File: config.mk
export PLATFORM = asap7
export DESIGN_NAME = cordic_vec_arbiter
export DESIGN_NICKNAME = d
export VERILOG_FILES = /design/src/rtl/cordic_vec_arbiter.sv
export SDC_FILE = /design/constraint.sdc
export NUM_CORES = 1
export LEC_CHECK = 0
export BUFFER_PORTS_ARGS = -buffer_cell BUFx2_ASAP7_75t_R
export CAP_MARGIN = 30
export CORE_MARGIN = 3
export CORE_UTILIZATION = 40
export CORNER = TC
export CTS_BUF_LIST = BUFx4_ASAP7_75t_R BUFx8_ASAP7_75t_R
export CTS_CLUSTER_DIAMETER = 15
export DETAILED_ROUTE_END_ITERATION = 8
export PLACE_DENSITY = 0.68
export SLEW_MARGIN = 25
export SYNTH_ARGS = -nofsm -noshare
export SYNTH_HDL_FRONTEND = slang
export SYNTH_SLANG_ARGS = --single-unit
File: constraint.sdc
# times in ps, capacitances in fF
create_clock -name clk_in -period 620 [get_ports clk_in]
set_clock_uncertainty 5 [all_clocks]
set_input_delay 124 -clock clk_in [delete_from_list [all_inputs] [get_ports clk_in]]
set_output_delay 124 -clock clk_in [all_outputs]
set_load 1 [all_outputs]
File: src/rtl/cordic_vec_arbiter.sv
// Round-robin arbiter sharing one pipelined vector-mode CORDIC among NCH channels.
// Channel IDs ride alongside the CORDIC in an in-order tag FIFO so results come back tagged.
module cordic_vec_arbiter #(
    parameter int NCH       = 4,
    parameter int XY_BITS   = 12,
    parameter int PH_BITS   = 32,
    parameter int TAG_DEPTH = 64,
    parameter int CHW       = $clog2(NCH)
) (
    input  logic                                 clk_in,
    input  logic                                 RST,
    input  logic                                 en,
    input  logic [NCH-1:0]                       req_valid,
    input  logic [NCH*XY_BITS-1:0]               req_x,
    input  logic [NCH*XY_BITS-1:0]               req_y,
    output logic [NCH-1:0]                       req_ready,
    output logic [XY_BITS-1:0]                   cor_x,
    output logic [XY_BITS-1:0]                   cor_y,
    output logic                                 cor_valid_in,
    input  logic                                 cor_valid_out,
    input  logic [PH_BITS-1:0]                   cor_phase,
    input  logic [XY_BITS:0]                     cor_mag,
    output logic                                 res_valid,
    output logic [CHW-1:0]                       res_ch,
    output logic [XY_BITS:0]                     res_mag,
    output logic [PH_BITS-1:0]                   res_phase,
    output logic [$clog2(TAG_DEPTH+1)-1:0]       in_flight,
    output logic                                 err_underflow,
    output logic                                 err_overrun
);

    localparam int CW = $clog2(TAG_DEPTH + 1);
    localparam int AW = $clog2(TAG_DEPTH);

    logic [CHW-1:0]     r_ptr;
    logic [CW-1:0]      r_count;
    logic [AW-1:0]      r_wr_ptr;
    logic [AW-1:0]      r_rd_ptr;
    logic [CHW-1:0]     r_tags [TAG_DEPTH];
    logic [XY_BITS-1:0] r_cor_x;
    logic [XY_BITS-1:0] r_cor_y;
    logic               r_cor_valid;
    logic               r_res_valid;
    logic [CHW-1:0]     r_res_ch;
    logic [XY_BITS:0]   r_res_mag;
    logic [PH_BITS-1:0] r_res_phase;
    logic               r_err_underflow;
    logic               r_err_overrun;

    logic               w_eligible;
    logic               w_grant_any;
    logic [CHW-1:0]     w_grant_ch;
    logic               w_pop;
    logic [CHW-1:0]     w_ptr_next;

    // Full blocks grants even when a pop lands in the same cycle: keeps pop off the ready path.
    assign w_eligible = en && !RST && (r_count < CW'(TAG_DEPTH));
    assign w_pop      = cor_valid_out && (r_count != '0);
    assign w_ptr_next = (w_grant_ch == CHW'(NCH - 1)) ? '0 : w_grant_ch + CHW'(1);

    always_comb begin
        logic [CHW-1:0] c;
        w_grant_any = 1'b0;
        w_grant_ch  = '0;
        c           = '0;
        for (int unsigned i = 0; i < NCH; i++) begin
            c = CHW'((32'(r_ptr) + i) % NCH);
            if (w_eligible && !w_grant_any && req_valid[c]) begin
                w_grant_any = 1'b1;
                w_grant_ch  = c;
            end
        end
    end

    always_comb begin
        req_ready = '0;
        if (w_grant_any) req_ready[w_grant_ch] = 1'b1;
    end

    always_ff @(posedge clk_in) begin
        if (RST) begin
            r_ptr           <= '0;
            r_count         <= '0;
            r_wr_ptr        <= '0;
            r_rd_ptr        <= '0;
            r_cor_x         <= '0;
            r_cor_y         <= '0;
            r_cor_valid     <= 1'b0;
            r_res_valid     <= 1'b0;
            r_res_ch        <= '0;
            r_res_mag       <= '0;
            r_res_phase     <= '0;
            r_err_underflow <= 1'b0;
            r_err_overrun   <= 1'b0;
        end else begin
            r_cor_valid <= w_grant_any;
            if (w_grant_any) begin
                r_ptr    <= w_ptr_next;
                r_cor_x  <= req_x[w_grant_ch*XY_BITS +: XY_BITS];
                r_cor_y  <= req_y[w_grant_ch*XY_BITS +: XY_BITS];
                r_wr_ptr <= r_wr_ptr + AW'(1);
            end
            r_res_valid <= w_pop;
            if (w_pop) begin
                r_res_ch    <= r_tags[r_rd_ptr];
                r_res_mag   <= cor_mag;
                r_res_phase <= cor_phase;
                r_rd_ptr    <= r_rd_ptr + AW'(1);
            end
            if (cor_valid_out && (r_count == '0)) r_err_underflow <= 1'b1;
            if (w_grant_any && (r_count == CW'(TAG_DEPTH))) r_err_overrun <= 1'b1;
            case ({w_grant_any, w_pop})
                2'b10:   r_count <= r_count + CW'(1);
                2'b01:   r_count <= r_count - CW'(1);
                default: r_count <= r_count;
            endcase
        end
    end

    // Tag storage needs no reset: occupancy is tracked by the pointers and count.
    always_ff @(posedge clk_in) begin
        if (w_grant_any) r_tags[r_wr_ptr] <= w_grant_ch;
    end

    assign cor_x         = r_cor_x;
    assign cor_y         = r_cor_y;
    assign cor_valid_in  = r_cor_valid;
    assign res_valid     = r_res_valid;
    assign res_ch        = r_res_ch;
    assign res_mag       = r_res_mag;
    assign res_phase     = r_res_phase;
    assign in_flight     = r_count;
    assign err_underflow = r_err_underflow;
    assign err_overrun   = r_err_overrun;

endmodule

==> metrics.log, run 1 <==
[metrics] outcome: finished clean
[metrics] detailed-placement wirelength estimate: 3.159 mm
[metrics] worst-path cell with the longest stage delay: DFFHQNx1_ASAP7_75t_R
[metrics] Tmin final: just under 600 ps
[metrics] Crit path required time: 491 ps
[metrics] # port buffers: 233
[metrics] synthesis-to-layout area growth: 13.46%
[metrics] Root Buffer Master: BUFx4_ASAP7_75t_R
[metrics] synthesized instance count: 1,371
[metrics] starting DRC count in detailed routing: 355
[metrics] leakage power summed over all cells: around 180 nW
[metrics] CP endpoint kind: output port
[metrics] Worst Setup Slack post-DPL: between 60 and 70 ps
[metrics] unrepaired setup endpoints after global routing: no
[metrics] placed insts: between 1.5k and 2k
[metrics] clock buffer depth: 3
[metrics] clock-pin transition on the worst setup and hold timing paths: 16 ps
[metrics] total count of hold-check failures in the final report: 0
[metrics] peak fanout along the critical path: 34
[metrics] row cnt: 75
[metrics] Seq cells post-synth: 223
[metrics] unique cell type count in the Yosys netlist: 41
[metrics] synth cell count leaders: DFFHQNx1_ASAP7_75t_R (223), AO21x1_ASAP7_75t_R (181), INVx1_ASAP7_75t_R (164), NAND2x1_ASAP7_75t_R (155), OA211x2_ASAP7_75t_R (141)
[metrics] largest area contributor in the synthesized netlist: DFFHQNx1_ASAP7_75t_R
[metrics] Most used DFF post-synth: DFFHQNx1_ASAP7_75t_R
[metrics] final design utilization: around 46%
[metrics] starting density of the core: 40.66%
[metrics] M3 usage: 12.86%
[metrics] sum of routed wire length over all layers: 4.379 mm
[metrics] Net Count, Synth: 1,521
[metrics] asr flop ratio synth: 0%
[metrics] residual DRC count: 0
[metrics] classification of the worst setup path: reg2out
[metrics] M4 wire length: 628 um
[metrics] Non-Filler Instances: 1,723
[metrics] most common cell in the synthesized netlist: DFFHQNx1_ASAP7_75t_R
[metrics] relative max-transition margin: 37.28%
[metrics] Antenna Diode Count: 0
[metrics] Clock Sink Count: 223
[metrics] area of the core: 414.4 sq um
[metrics] post-synth design cell area: 168.5 sq um
[metrics] maxcap violations: 0
[metrics] peak supply drop: 3.474 mV
[metrics] WP data arrival: 467 ps
[metrics] post-route M2 wirelength: roughly 1.5 mm
[metrics] M4 GRT Util: 4.103%
[metrics] area share of the largest cell type after synthesis: 38.59%
[metrics] Chip Height: about 27 um
[metrics] antenna-violating nets left: 0
[metrics] total routing usage reported by global routing: 7.062%
[metrics] layer carrying the most global-route usage: M2
[metrics] M2 usage: 14.65%
[metrics] filler cell count in the final layout: 2,114
[metrics] worst setup margin: 23.55 ps
[metrics] global-route wire length before repair: 6.464 mm
[metrics] detail-routed net length per standard cell: between 2 and 3 um
[metrics] worst min path class: in2reg
[metrics] finished layout cell area: 191.2 sq um
[metrics] number of global-route vias before repair: 11.72k
[metrics] Synth Warn #: 1
[metrics] top cells by area, synth: DFFHQNx1_ASAP7_75t_R (39%), OA211x2_ASAP7_75t_R (9.8%), AO21x1_ASAP7_75t_R (9.4%)
[metrics] share of layout cells above drive strength 1: 38.97%
[metrics] max-slew violations: 0
[metrics] number of nets at the end of the flow: 1,702
[metrics] post-synthesis sequential area ratio: 38.59%
[metrics] chain of cells forming the critical path: INVx2, OA211x2, OAI22x1, AOI211x1, BUFx3, INVx4, AND3x1, BUFx2
[metrics] post-route setup TNS: 0 ps
[metrics] post-synthesis average cell area: between 0.1 and 0.15 sq um
[metrics] maximum number of pins on one net before global-route repair: 69
[metrics] Clock Latency Late Sink: 100 ps
[metrics] Final Cycle Share: 96.20%
[metrics] highest achievable clock rate: between 1.5 and 2 GHz
[metrics] IO Count: between 200 and 250
[metrics] instance area at placement: 183.6 sq um
[metrics] via count: 13.01k
[metrics] # H-tree levels: 1
[metrics] gp weighted congestion: between 0.5 and 0.6
[metrics] die width: between 20 and 30 um
[metrics] slew at the pin closest to its max-slew limit: 200.7 ps
[metrics] router iterations before antenna repair: 4
[metrics] vias per std cell: approximately 7.6
[metrics] P per Cell Area: 9700 nW/um^2
[metrics] M3 WL: 1.891 mm
[metrics] endpoints failing setup: 0
[metrics] startpoint type of the worst setup path: flop
[metrics] number of clock buffers inserted by TritonCTS: 27
[metrics] TritonCTS clock tree: built
[metrics] global-route congestion overflow total: 0
[metrics] slowest stage delay, CP: ~77 ps
[metrics] die area: 703.5 sq um
-- per-layer routing --
layer  vias up  part of all wire [%]
M1        5074                     -
M2        6896                    35
M3         815                    43
M4         218                    14
M5           6                   7.7
M6           0                 0.023
M7           -                     0
-- through the flow --
step / hold slack, ps / power (W)
5_1_grt: 41.02 / 0.001922
4_1_cts: 44.40 / 0.001862
3_5_place_dp: 59.82 / 0.001503
3_3_place_gp: 59.75 / 0.001499
2_1_floorplan: 58.34 / 0.001344
6_report: 48.81 / 0.001854
-- kinds of logic after synthesis --
logic type,after synthesis,synth area share (%)
AOI/OAI and AO/OA,477,29.69
adders and majority gates,1,0.1211
buffers and inverters,277,9.483
and+or+nand+nor,382,21.14
other,1,0.02596
DFF,223,38.59
xor gates and xnor gates,10,0.9518
-- placed cells by master (no fill, tap or decap), types with 10 or more instances in the layout --
cell,n
BUFx3_ASAP7_75t_R,27
OA211x2_ASAP7_75t_R,141
OA21x2_ASAP7_75t_R,75
AO21x1_ASAP7_75t_R,181
AO21x2_ASAP7_75t_R,12
AO32x1_ASAP7_75t_R,24
OR3x1_ASAP7_75t_R,36
AND3x1_ASAP7_75t_R,57
AND4x1_ASAP7_75t_R,10
AND2x2_ASAP7_75t_R,21
AO22x1_ASAP7_75t_R,25
DFFHQNx1_ASAP7_75t_R,220
XNOR2x2_ASAP7_75t_R,10
OR4x1_ASAP7_75t_R,14
BUFx2_ASAP7_75t_R,233
INVx1_ASAP7_75t_R,163
BUFx8_ASAP7_75t_R,31
NOR2x1_ASAP7_75t_R,52
NAND2x1_ASAP7_75t_R,155
NAND2x2_ASAP7_75t_R,26
BUFx4_ASAP7_75t_R,16
-- flip-flops by register name (all words and copies together), names as in the netlist, 2 cells and up --
signal	cells
res_ch	2
cor_x	12
res_phase	32
res_mag	13
r_tags	128
r_ptr	2
r_rd_ptr	6
r_wr_ptr	6
cor_y	12
in_flight	7
-- power by group --
group	switching [W]	total, W	internal (W)
Sequential	0.0000511	0.000630	0.000579
Clock	0.000152	0.000366	0.000214
Combinational	0.000440	0.000857	0.000417
-- worst paths after layout --
kind | from | endpoint | slack (ps) | depth (start not counted)
max | r_ptr[1] | req_ready[0] | 24 | 8
min reg2reg | r_tags[49][0] | r_tags[49][0] | 60 | 2
min | RST | in_flight[4] | 49 | 3
max reg2reg | r_ptr[1] | r_tags[0][0] | 122 | 10
-- cell type report --
| class | instances | area (sq um) | area share [%] |
|---|---|---|---|
| flip-flops and latches | 223 | 65.09 | 34.05 |
| multi-input cells | 870 | 87.45 | 45.74 |
| tie cells | 1 | 0.04374 | 0.02288 |
| repair buffers | 261 | 19.49 | 10.20 |
| well taps | 150 | 4.374 | 2.288 |
| inverters | 168 | 7.480 | 3.912 |
| clock inverters | 3 | 0.1895 | 0.09915 |
| clock buffers | 47 | 7.057 | 3.691 |
-- what timing repair did --
action | CTS | global route
hold buffers | 0 | 0
gates resized for setup | 1 | 1
endpoints found under the setup margin | 1 | 1
gates cloned | 0 | 0
setup buffers | 0 | 3
-- critical path: cells and delay by family, from the launching register on --
| kind | cells | cell delay (ps) |
|---|---|---|
| flops | 1 | 77 |
| compound gates | 3 | 113 |
| simple gates | 1 | 30 |
| buf+inv | 4 | 138 |
Note: power is estimated with default switching activity, not from simulation.
==> run 2: changes to the inputs <==
Settings changed: CORE_MARGIN 3 to 2, PLACE_DENSITY 0.68 to default.
==> run 2 against run 1 <==
Against the previous run:
- flip-flop and latch count is the same
- global-route usage grew 1.2 points
- sequential power barely moved
- sequential share of layout area is 0.073 points lower
- total power increased by 0.86%
- routed wire length is essentially flat
- critical path depth up 1
- fmax shrank 0.42%
- critical path type unchanged
==> metrics.log, run 2 (synthesis gave the netlist of run 1 again) <==
[metrics] starting density of the core: 40.66% (unchanged)
[metrics] maximum number of pins on one net before global-route repair: 72 (+4.3%)
[metrics] worst min path class: in2reg
[metrics] area of the core: 414.4 sq um (unchanged)
[metrics] highest achievable clock rate: 1.670 GHz (-0.42%)
[metrics] die width: 24.52 um (-7.5%)
[metrics] internal power contribution: 0.001220 W (+0.83%)
[metrics] peak fanout along the critical path: 34 (unchanged)
[metrics] via count: 13.08k (+0.52%)
[metrics] slew at the pin closest to its max-slew limit: 213.9 ps (+13.23 ps)
[metrics] part of the power in combinational logic: 46.0% (-0.2 points)
[metrics] unrepaired setup endpoints after global routing: no
[metrics] clock-pin transition on the worst setup and hold timing paths: 15 ps (about the same)
[metrics] CP endpoint kind: output port
[metrics] synthesis-to-layout area growth: 13.70%
[metrics] worst-path cell with the longest stage delay: DFFHQNx2_ASAP7_75t_R
[metrics] power spent charging and discharging nets: 0.0006498 W (+0.91%)
[metrics] peak supply drop: 3.159 mV (-9.1%)
[metrics] power share of the sequential group: 33.6% (-0.4 points)
[metrics] Setup crit start: r_ptr[0]
[metrics] Cells on Worst Hold Path: 2 (-1)
[metrics] chain of cells forming the critical path: BUFx6f, NAND2x2, OA211x2, OAI22x1, AOI211x1, BUFx4, INVx4, AND3x1, BUFx2
[metrics] endpoints failing setup: 0 (unchanged)
[metrics] Root Buffer Master: BUFx4_ASAP7_75t_R
[metrics] startpoint of the worst hold path: cor_phase[27]
[metrics] reg2reg end: r_tags[48][0]
[metrics] clock buffer depth: 3 (unchanged)
[metrics] number of global-route vias before repair: 11.58k (-1.2%)
[metrics] gp weighted congestion: 0.5672 (+1.4%)
[metrics] P per Cell Area: 9762 nW/um^2 (+0.64%)
[metrics] post-route M2 wirelength: 1.635 mm (+7.8%)
[metrics] Clock Sink Count: 223 (unchanged)
[metrics] starting DRC count in detailed routing: 345 (-2.8%)
[metrics] total count of hold-check failures in the final report: 0 (unchanged)
[metrics] maxcap violations: 0 (unchanged)
[metrics] relative max-transition margin: 33.15% (-4.1 points)
[metrics] TritonCTS clock tree: built
[metrics] global-route congestion overflow total: 0 (unchanged)
[metrics] detail-routed net length per standard cell: 2.541 um (about the same)
[metrics] M3 WL: 1.838 mm (-2.8%)
[metrics] startpoint type of the worst setup path: flop
[metrics] M4 wire length: 592 um (-5.7%)
[metrics] number of clock buffers inserted by TritonCTS: 29 (+7.4%)
[metrics] Tmin final: 598.9 ps (+2.496 ps)
[metrics] Worst Setup Slack post-DPL: 57.90 ps (-10.35 ps)
[metrics] antenna-violating nets left: 0 (unchanged)
[metrics] worst reg-to-reg setup slack: 108 ps (-15 ps)
[metrics] detailed-placement wirelength estimate: 3.029 mm (-4.1%)
[metrics] number of flip-flops under the largest register name: 128 (unchanged)
[metrics] residual DRC count: 0 (unchanged)
[metrics] sum of routed wire length over all layers: 4.376 mm (about the same)
[metrics] Chip Height: 24.52 um (-7.5%)
[metrics] filler cell count in the final layout: 2,172 (+2.7%)
[metrics] WP data arrival: 470 ps (+3 ps)
[metrics] slowest stage delay, CP: 79 ps (+2 ps)
[metrics] die area: 601.4 sq um (-15%)
[metrics] IO Count: 235 (unchanged)
[metrics] area of the multi-input gates: 87.45 sq um (unchanged)
[metrics] Clk network pwr share: 20.4% (+0.6 points)
[metrics] sequential cell area: 65.09 sq um (unchanged)
[metrics] vias per std cell: 7.594 (+0.58%)
[metrics] # port buffers: 233 (unchanged)
[metrics] worst-case hold path end point: res_phase[27]
[metrics] worst setup margin: 21.05 ps (-2.496 ps)
[metrics] share of layout cells above drive strength 1: 38.93% (about the same)
[metrics] final design utilization: 46.23% (+0.098 points)
[metrics] number of nets at the end of the flow: 1,701 (-0.059%)
[metrics] row cnt: 75 (unchanged)
[metrics] total routing usage reported by global routing: 8.291% (+1.2 points)
[metrics] classification of the worst setup path: reg2out
[metrics] Clock Latency Late Sink: 102 ps (about the same)
[metrics] # H-tree levels: 1 (unchanged)
[metrics] leakage power summed over all cells: 177.7 nW (+0.20%)
[metrics] Reg-to-Reg Start: r_ptr[0]
[metrics] worst hold slack: 49.25 ps (+0.4449 ps)
[metrics] Top reg by flops: r_tags
[metrics] Final Cycle Share: 96.60% (+0.40 points)
[metrics] router iterations before antenna repair: 4 (unchanged)
[metrics] global-route wire length before repair: 6.524 mm (+0.93%)
[metrics] max-slew violations: 0 (unchanged)
[metrics] Net Sw Frac: 34.75% (about the same)
[metrics] commonest non-fill, non-tap cell in the layout: BUFx2_ASAP7_75t_R
[metrics] outcome: finished clean
[metrics] length in cells of the worst reg-to-reg path: 11 (+1)
[metrics] most frequent cells in the layout: BUFx2_ASAP7_75t_R (233), DFFHQNx1_ASAP7_75t_R (220), AO21x1_ASAP7_75t_R (181)
[metrics] Antenna Diode Count: 0 (unchanged)
[metrics] post-route setup TNS: 0 ps (unchanged)
[metrics] Crit path required time: 491 ps (about the same)
==> run 2: changes by cell type in the layout (fill, tap and decap cells not counted) <==
cell | before | now
INVx3_ASAP7_75t_R | 1 | 0
INVx2_ASAP7_75t_R | 5 | 3
BUFx3_ASAP7_75t_R | 27 | 21
BUFx6f_ASAP7_75t_R | 1 | 3
BUFx4_ASAP7_75t_R | 16 | 21
CKINVDCx5p33_ASAP7_75t_R | 0 | 1
==> run 2: routing by layer <==
layer  vias up  track usage (%)  share of wire [%]
M7           -                0                  0
M6           2          0.04996              0.069
M5           6            3.645                7.0
M4         204            4.458                 14
M3         851            14.78                 42
M2        6942            18.07                 37
M1        5072                -                  -
==> run 2: critical path: cells and delay by family, from the launching register on <==
family / cells / cell delay (ps)
buffers and inverters: 4 / 139
and+or+nand+nor: 2 / 40
DFF: 1 / 79
AOI/OAI and AO/OA: 3 / 101
==> run 2: area by class of cell <==
type | count | area share, %
clock buffers | 51 | 3.897
repair buffers | 258 | 10.11
inverters | 168 | 3.904
flip-flops and latches | 223 | 33.97
tie cells | 1 | 0.02283
clock inverters | 1 | 0.1674
well taps | 150 | 2.283
multi-input cells | 870 | 45.65
==> run 2: worst max path at each step <==
stage,endpoint,slack (ps),cells past startpoint
after global routing,req_ready[0],1,9
after global placement,r_tags[48][0],61,11
after floorplan,in_flight[6],87,12
after detailed placement,r_tags[48][0],58,11
final,req_ready[0],21,9
after CTS,req_ready[0],11,8
==> run 2: metrics by stage <==
stage,cell area (sq um),total power (W),std cells
2_1_floorplan,168.5,0.001344,1371
5_1_grt,191.6,0.001939,1722
4_1_cts,191.4,0.001878,1721
3_3_place_gp,183.6,0.001503,1669
6_report,191.6,0.001870,1722
3_5_place_dp,183.6,0.001503,1669
==> run 2: what timing repair did <==
item,in CTS,in global routing
setup endpoints to repair,1,1
setup buffers,0,1
gates resized for setup,1,2
hold buffers,0,0
==> run 2: power groups by stage <==
| stage | clock network, W | registers, W | logic (W) |
|---|---|---|---|
| floorplan | 0 | 0.000628 | 0.000716 |
| global placement | 0 | 0.000644 | 0.000859 |
| detailed placement | 0 | 0.000643 | 0.000859 |
| CTS | 0.000386 | 0.000629 | 0.000863 |
| global route | 0.000401 | 0.000632 | 0.000906 |
| finish | 0.000381 | 0.000628 | 0.000861 |
==> run 3: changes to the inputs <==
Settings changed: CORE_ASPECT_RATIO from default to 2.
==> run 3 against run 2 <==
Against the previous run:
- fmax rose by 0.62%
- global-route usage fell by 0.32 points
- count of clock-buffer cells in the layout fell by 8
- combinational power fell by 2%
- clock power fell by 7.1%
- worst hold slack improved by 11 ps
- non-clock buffer count rose by 2
- sequential share of layout area fell by 0.17 points
- setup slack improved by 3.7 ps
- critical path type unchanged
==> metrics.log, run 3 (synthesis gave the netlist of run 1 again) <==
[metrics] outcome: finished clean
[metrics] Chip Height: 33.02 um (+35%)
[metrics] global-route wire length before repair: 6.346 mm (-2.7%)
[metrics] Cells on Worst Hold Path: 2 (unchanged)
[metrics] power share of the sequential group: 34.5% (+0.9 points)
[metrics] starting density of the core: 40.83% (+0.18 points)
[metrics] share of layout cells above drive strength 1: 38.63% (-0.30 points)
[metrics] worst reg-to-reg setup slack: 95 ps (-13 ps)
[metrics] unrepaired setup endpoints after global routing: no
[metrics] finished layout cell area: 192.5 sq um (+0.49%)
[metrics] synthesis-to-layout area growth: 14.26%
[metrics] total count of hold-check failures in the final report: 0 (unchanged)
[metrics] maximum number of pins on one net before global-route repair: 69 (-4.2%)
[metrics] worst min path class: reg2reg
[metrics] Clk network pwr share: 19.3% (-1.1 points)
[metrics] detailed-placement wirelength estimate: 3.118 mm (+2.9%)
[metrics] sum of routed wire length over all layers: 4.208 mm (-3.8%)
[metrics] Reg-to-Reg Start: r_ptr[0]
[metrics] P per Cell Area: 9524 nW/um^2 (-2.4%)
[metrics] Clock Sink Count: 223 (unchanged)
[metrics] startpoint of the worst hold path: r_tags[51][0]
[metrics] internal power contribution: 0.001198 W (-1.8%)
[metrics] antenna-violating nets left: 0 (unchanged)
[metrics] TritonCTS clock tree: built
[metrics] Final Cycle Share: 96.01% (-0.60 points)
[metrics] clock-pin transition on the worst setup and hold timing paths: 16 ps (about the same)
[metrics] # port buffers: 233 (unchanged)
[metrics] row cnt: 106 (+41%)
[metrics] most frequent cells in the layout: BUFx2_ASAP7_75t_R (233), DFFHQNx1_ASAP7_75t_R (221), AO21x1_ASAP7_75t_R (181)
[metrics] startpoint type of the worst setup path: flop
[metrics] die width: 18.51 um (-25%)
[metrics] max-slew violations: 0 (unchanged)
[metrics] number of global-route vias before repair: 11.90k (+2.8%)
[metrics] Antenna Diode Count: 0 (unchanged)
[metrics] length in cells of the worst reg-to-reg path: 10 (-1)
[metrics] endpoints failing setup: 0 (unchanged)
[metrics] part of the power in combinational logic: 46.2% (+0.2 points)
[metrics] worst-case hold path end point: r_tags[51][0]
[metrics] CTS Hold Bufs: 0 (unchanged)
[metrics] slew at the pin closest to its max-slew limit: 176.8 ps (-37.16 ps)
[metrics] number of flip-flops under the largest register name: 128 (unchanged)
[metrics] vias per std cell: 7.083 (-6.7%)
[metrics] Net Sw Frac: 34.64% (-0.11 points)
[metrics] highest achievable clock rate: 1.680 GHz (+0.62%)
[metrics] detail-routed net length per standard cell: 2.367 um (-6.9%)
[metrics] starting DRC count in detailed routing: 282 (-18%)
[metrics] filler cell count in the final layout: 2,209 (+1.7%)
[metrics] commonest non-fill, non-tap cell in the layout: BUFx2_ASAP7_75t_R
[metrics] post-route setup TNS: 0 ps (unchanged)
[metrics] gp weighted congestion: 0.5634 (-0.67%)
[metrics] leakage power summed over all cells: 177.2 nW (-0.29%)
[metrics] number of buffers added for setup after CTS: 0 (unchanged)
[metrics] reg2reg end: r_tags[48][0]
[metrics] die area: 611.3 sq um (+1.6%)
[metrics] peak supply drop: 2.857 mV (-9.6%)
[metrics] number of instances resized during post-cts repair: 0 (-1)
[metrics] IO Count: 235 (unchanged)
[metrics] area of the core: 412.6 sq um (-0.43%)
[metrics] worst hold slack: 59.88 ps (+10.63 ps)
[metrics] WP data arrival: 466 ps (-4 ps)
[metrics] Top reg by flops: r_tags
[metrics] Crit path required time: 491 ps (about the same)
[metrics] via count: 12.59k (-3.7%)
[metrics] residual DRC count: 0 (unchanged)
[metrics] classification of the worst setup path: reg2out
[metrics] maxcap violations: 0 (unchanged)
[metrics] relative max-transition margin: 44.76% (+12 points)
[metrics] Clock Latency Late Sink: 83 ps (-19 ps)
[metrics] CP endpoint kind: output port
[metrics] Root Buffer Master: BUFx8_ASAP7_75t_R
[metrics] instance area at placement: 185.7 sq um (+1.2%)
[metrics] router iterations before antenna repair: 5 (+1)
[metrics] number of nets at the end of the flow: 1,698 (-0.18%)
[metrics] peak fanout along the critical path: 34 (unchanged)
[metrics] total power after layout: 0.001834 W (-2.0%)
[metrics] power spent charging and discharging nets: 0.0006351 W (-2.3%)
[metrics] final design utilization: 46.66% (+0.43 points)
[metrics] total routing usage reported by global routing: 7.972% (-0.32 points)
[metrics] global-route congestion overflow total: 0 (unchanged)
[metrics] # H-tree levels: 1 (unchanged)
[metrics] Tmin final: 595.2 ps (-3.699 ps)
[metrics] clock buffer depth: 3 (unchanged)
[metrics] number of clock buffers inserted by TritonCTS: 24 (-17%)
## run 3: worst max-delay path by stage
stage | from | endpoint | cells past startpoint
floorplan | req_valid[2] | in_flight[6] | 12
global placement | req_valid[3] | r_tags[48][0] | 11
detailed placement | req_valid[3] | r_tags[48][0] | 11
CTS | r_ptr[0] | req_ready[0] | 8
global route | r_ptr[0] | req_ready[0] | 8
finish | r_ptr[0] | req_ready[0] | 8
## run 3: metrics by stage
| stage | setup slack, ps | std cells |
|---|---|---|
| 4_1_cts | 23.04 | 1778 |
| 3_3_place_gp | 71.11 | 1734 |
| 5_1_grt | 4.442 | 1778 |
| 2_1_floorplan | 86.57 | 1371 |
| 6_report | 24.75 | 1778 |
| 3_5_place_dp | 66.28 | 1734 |
## run 3: routing by layer
metal / global-route usage (%) / vias to the layer above / wire length, um
M7: 0 / - / 0
M6: 0 / 0 / 0
M5: 2.049 / 2 / 134
M4: 3.718 / 123 / 451
M3: 18.25 / 590 / 2196
M2: 14.35 / 6816 / 1424
M1: - / 5063 / -
## run 3: layout make-up
| cell class | instances | area (sq um) | area share, % |
|---|---|---|---|
| tie cells | 1 | 0.04374 | 0.02272 |
| inverters | 168 | 7.465 | 3.877 |
| clock buffers | 43 | 6.721 | 3.491 |
| well taps | 212 | 6.182 | 3.211 |
| repair buffers | 260 | 19.52 | 10.14 |
| multi-input cells | 870 | 87.45 | 45.42 |
| flip-flops and latches | 223 | 65.07 | 33.80 |
| clock inverters | 1 | 0.07290 | 0.03786 |
## run 3: power groups by stage
stage	clock network, W	logic [W]	registers (W)
CTS	0.000359	0.000856	0.000634
floorplan	0	0.000716	0.000628
global route	0.000372	0.000893	0.000637
detailed placement	0	0.000853	0.000649
global placement	0	0.000849	0.000649
finish	0.000354	0.000846	0.000633
## run 3: worst max-delay path, stage by stage (launching register included)
cell,delay [ps]
DFFHQNx1_ASAP7_75t_R,94
AND2x2_ASAP7_75t_R,48
AO21x1_ASAP7_75t_R,31
AO22x1_ASAP7_75t_R,42
AOI211x1_ASAP7_75t_R,26
BUFx3_ASAP7_75t_R,48
INVx3_ASAP7_75t_R,32
AND3x1_ASAP7_75t_R,26
BUFx2_ASAP7_75t_R,20
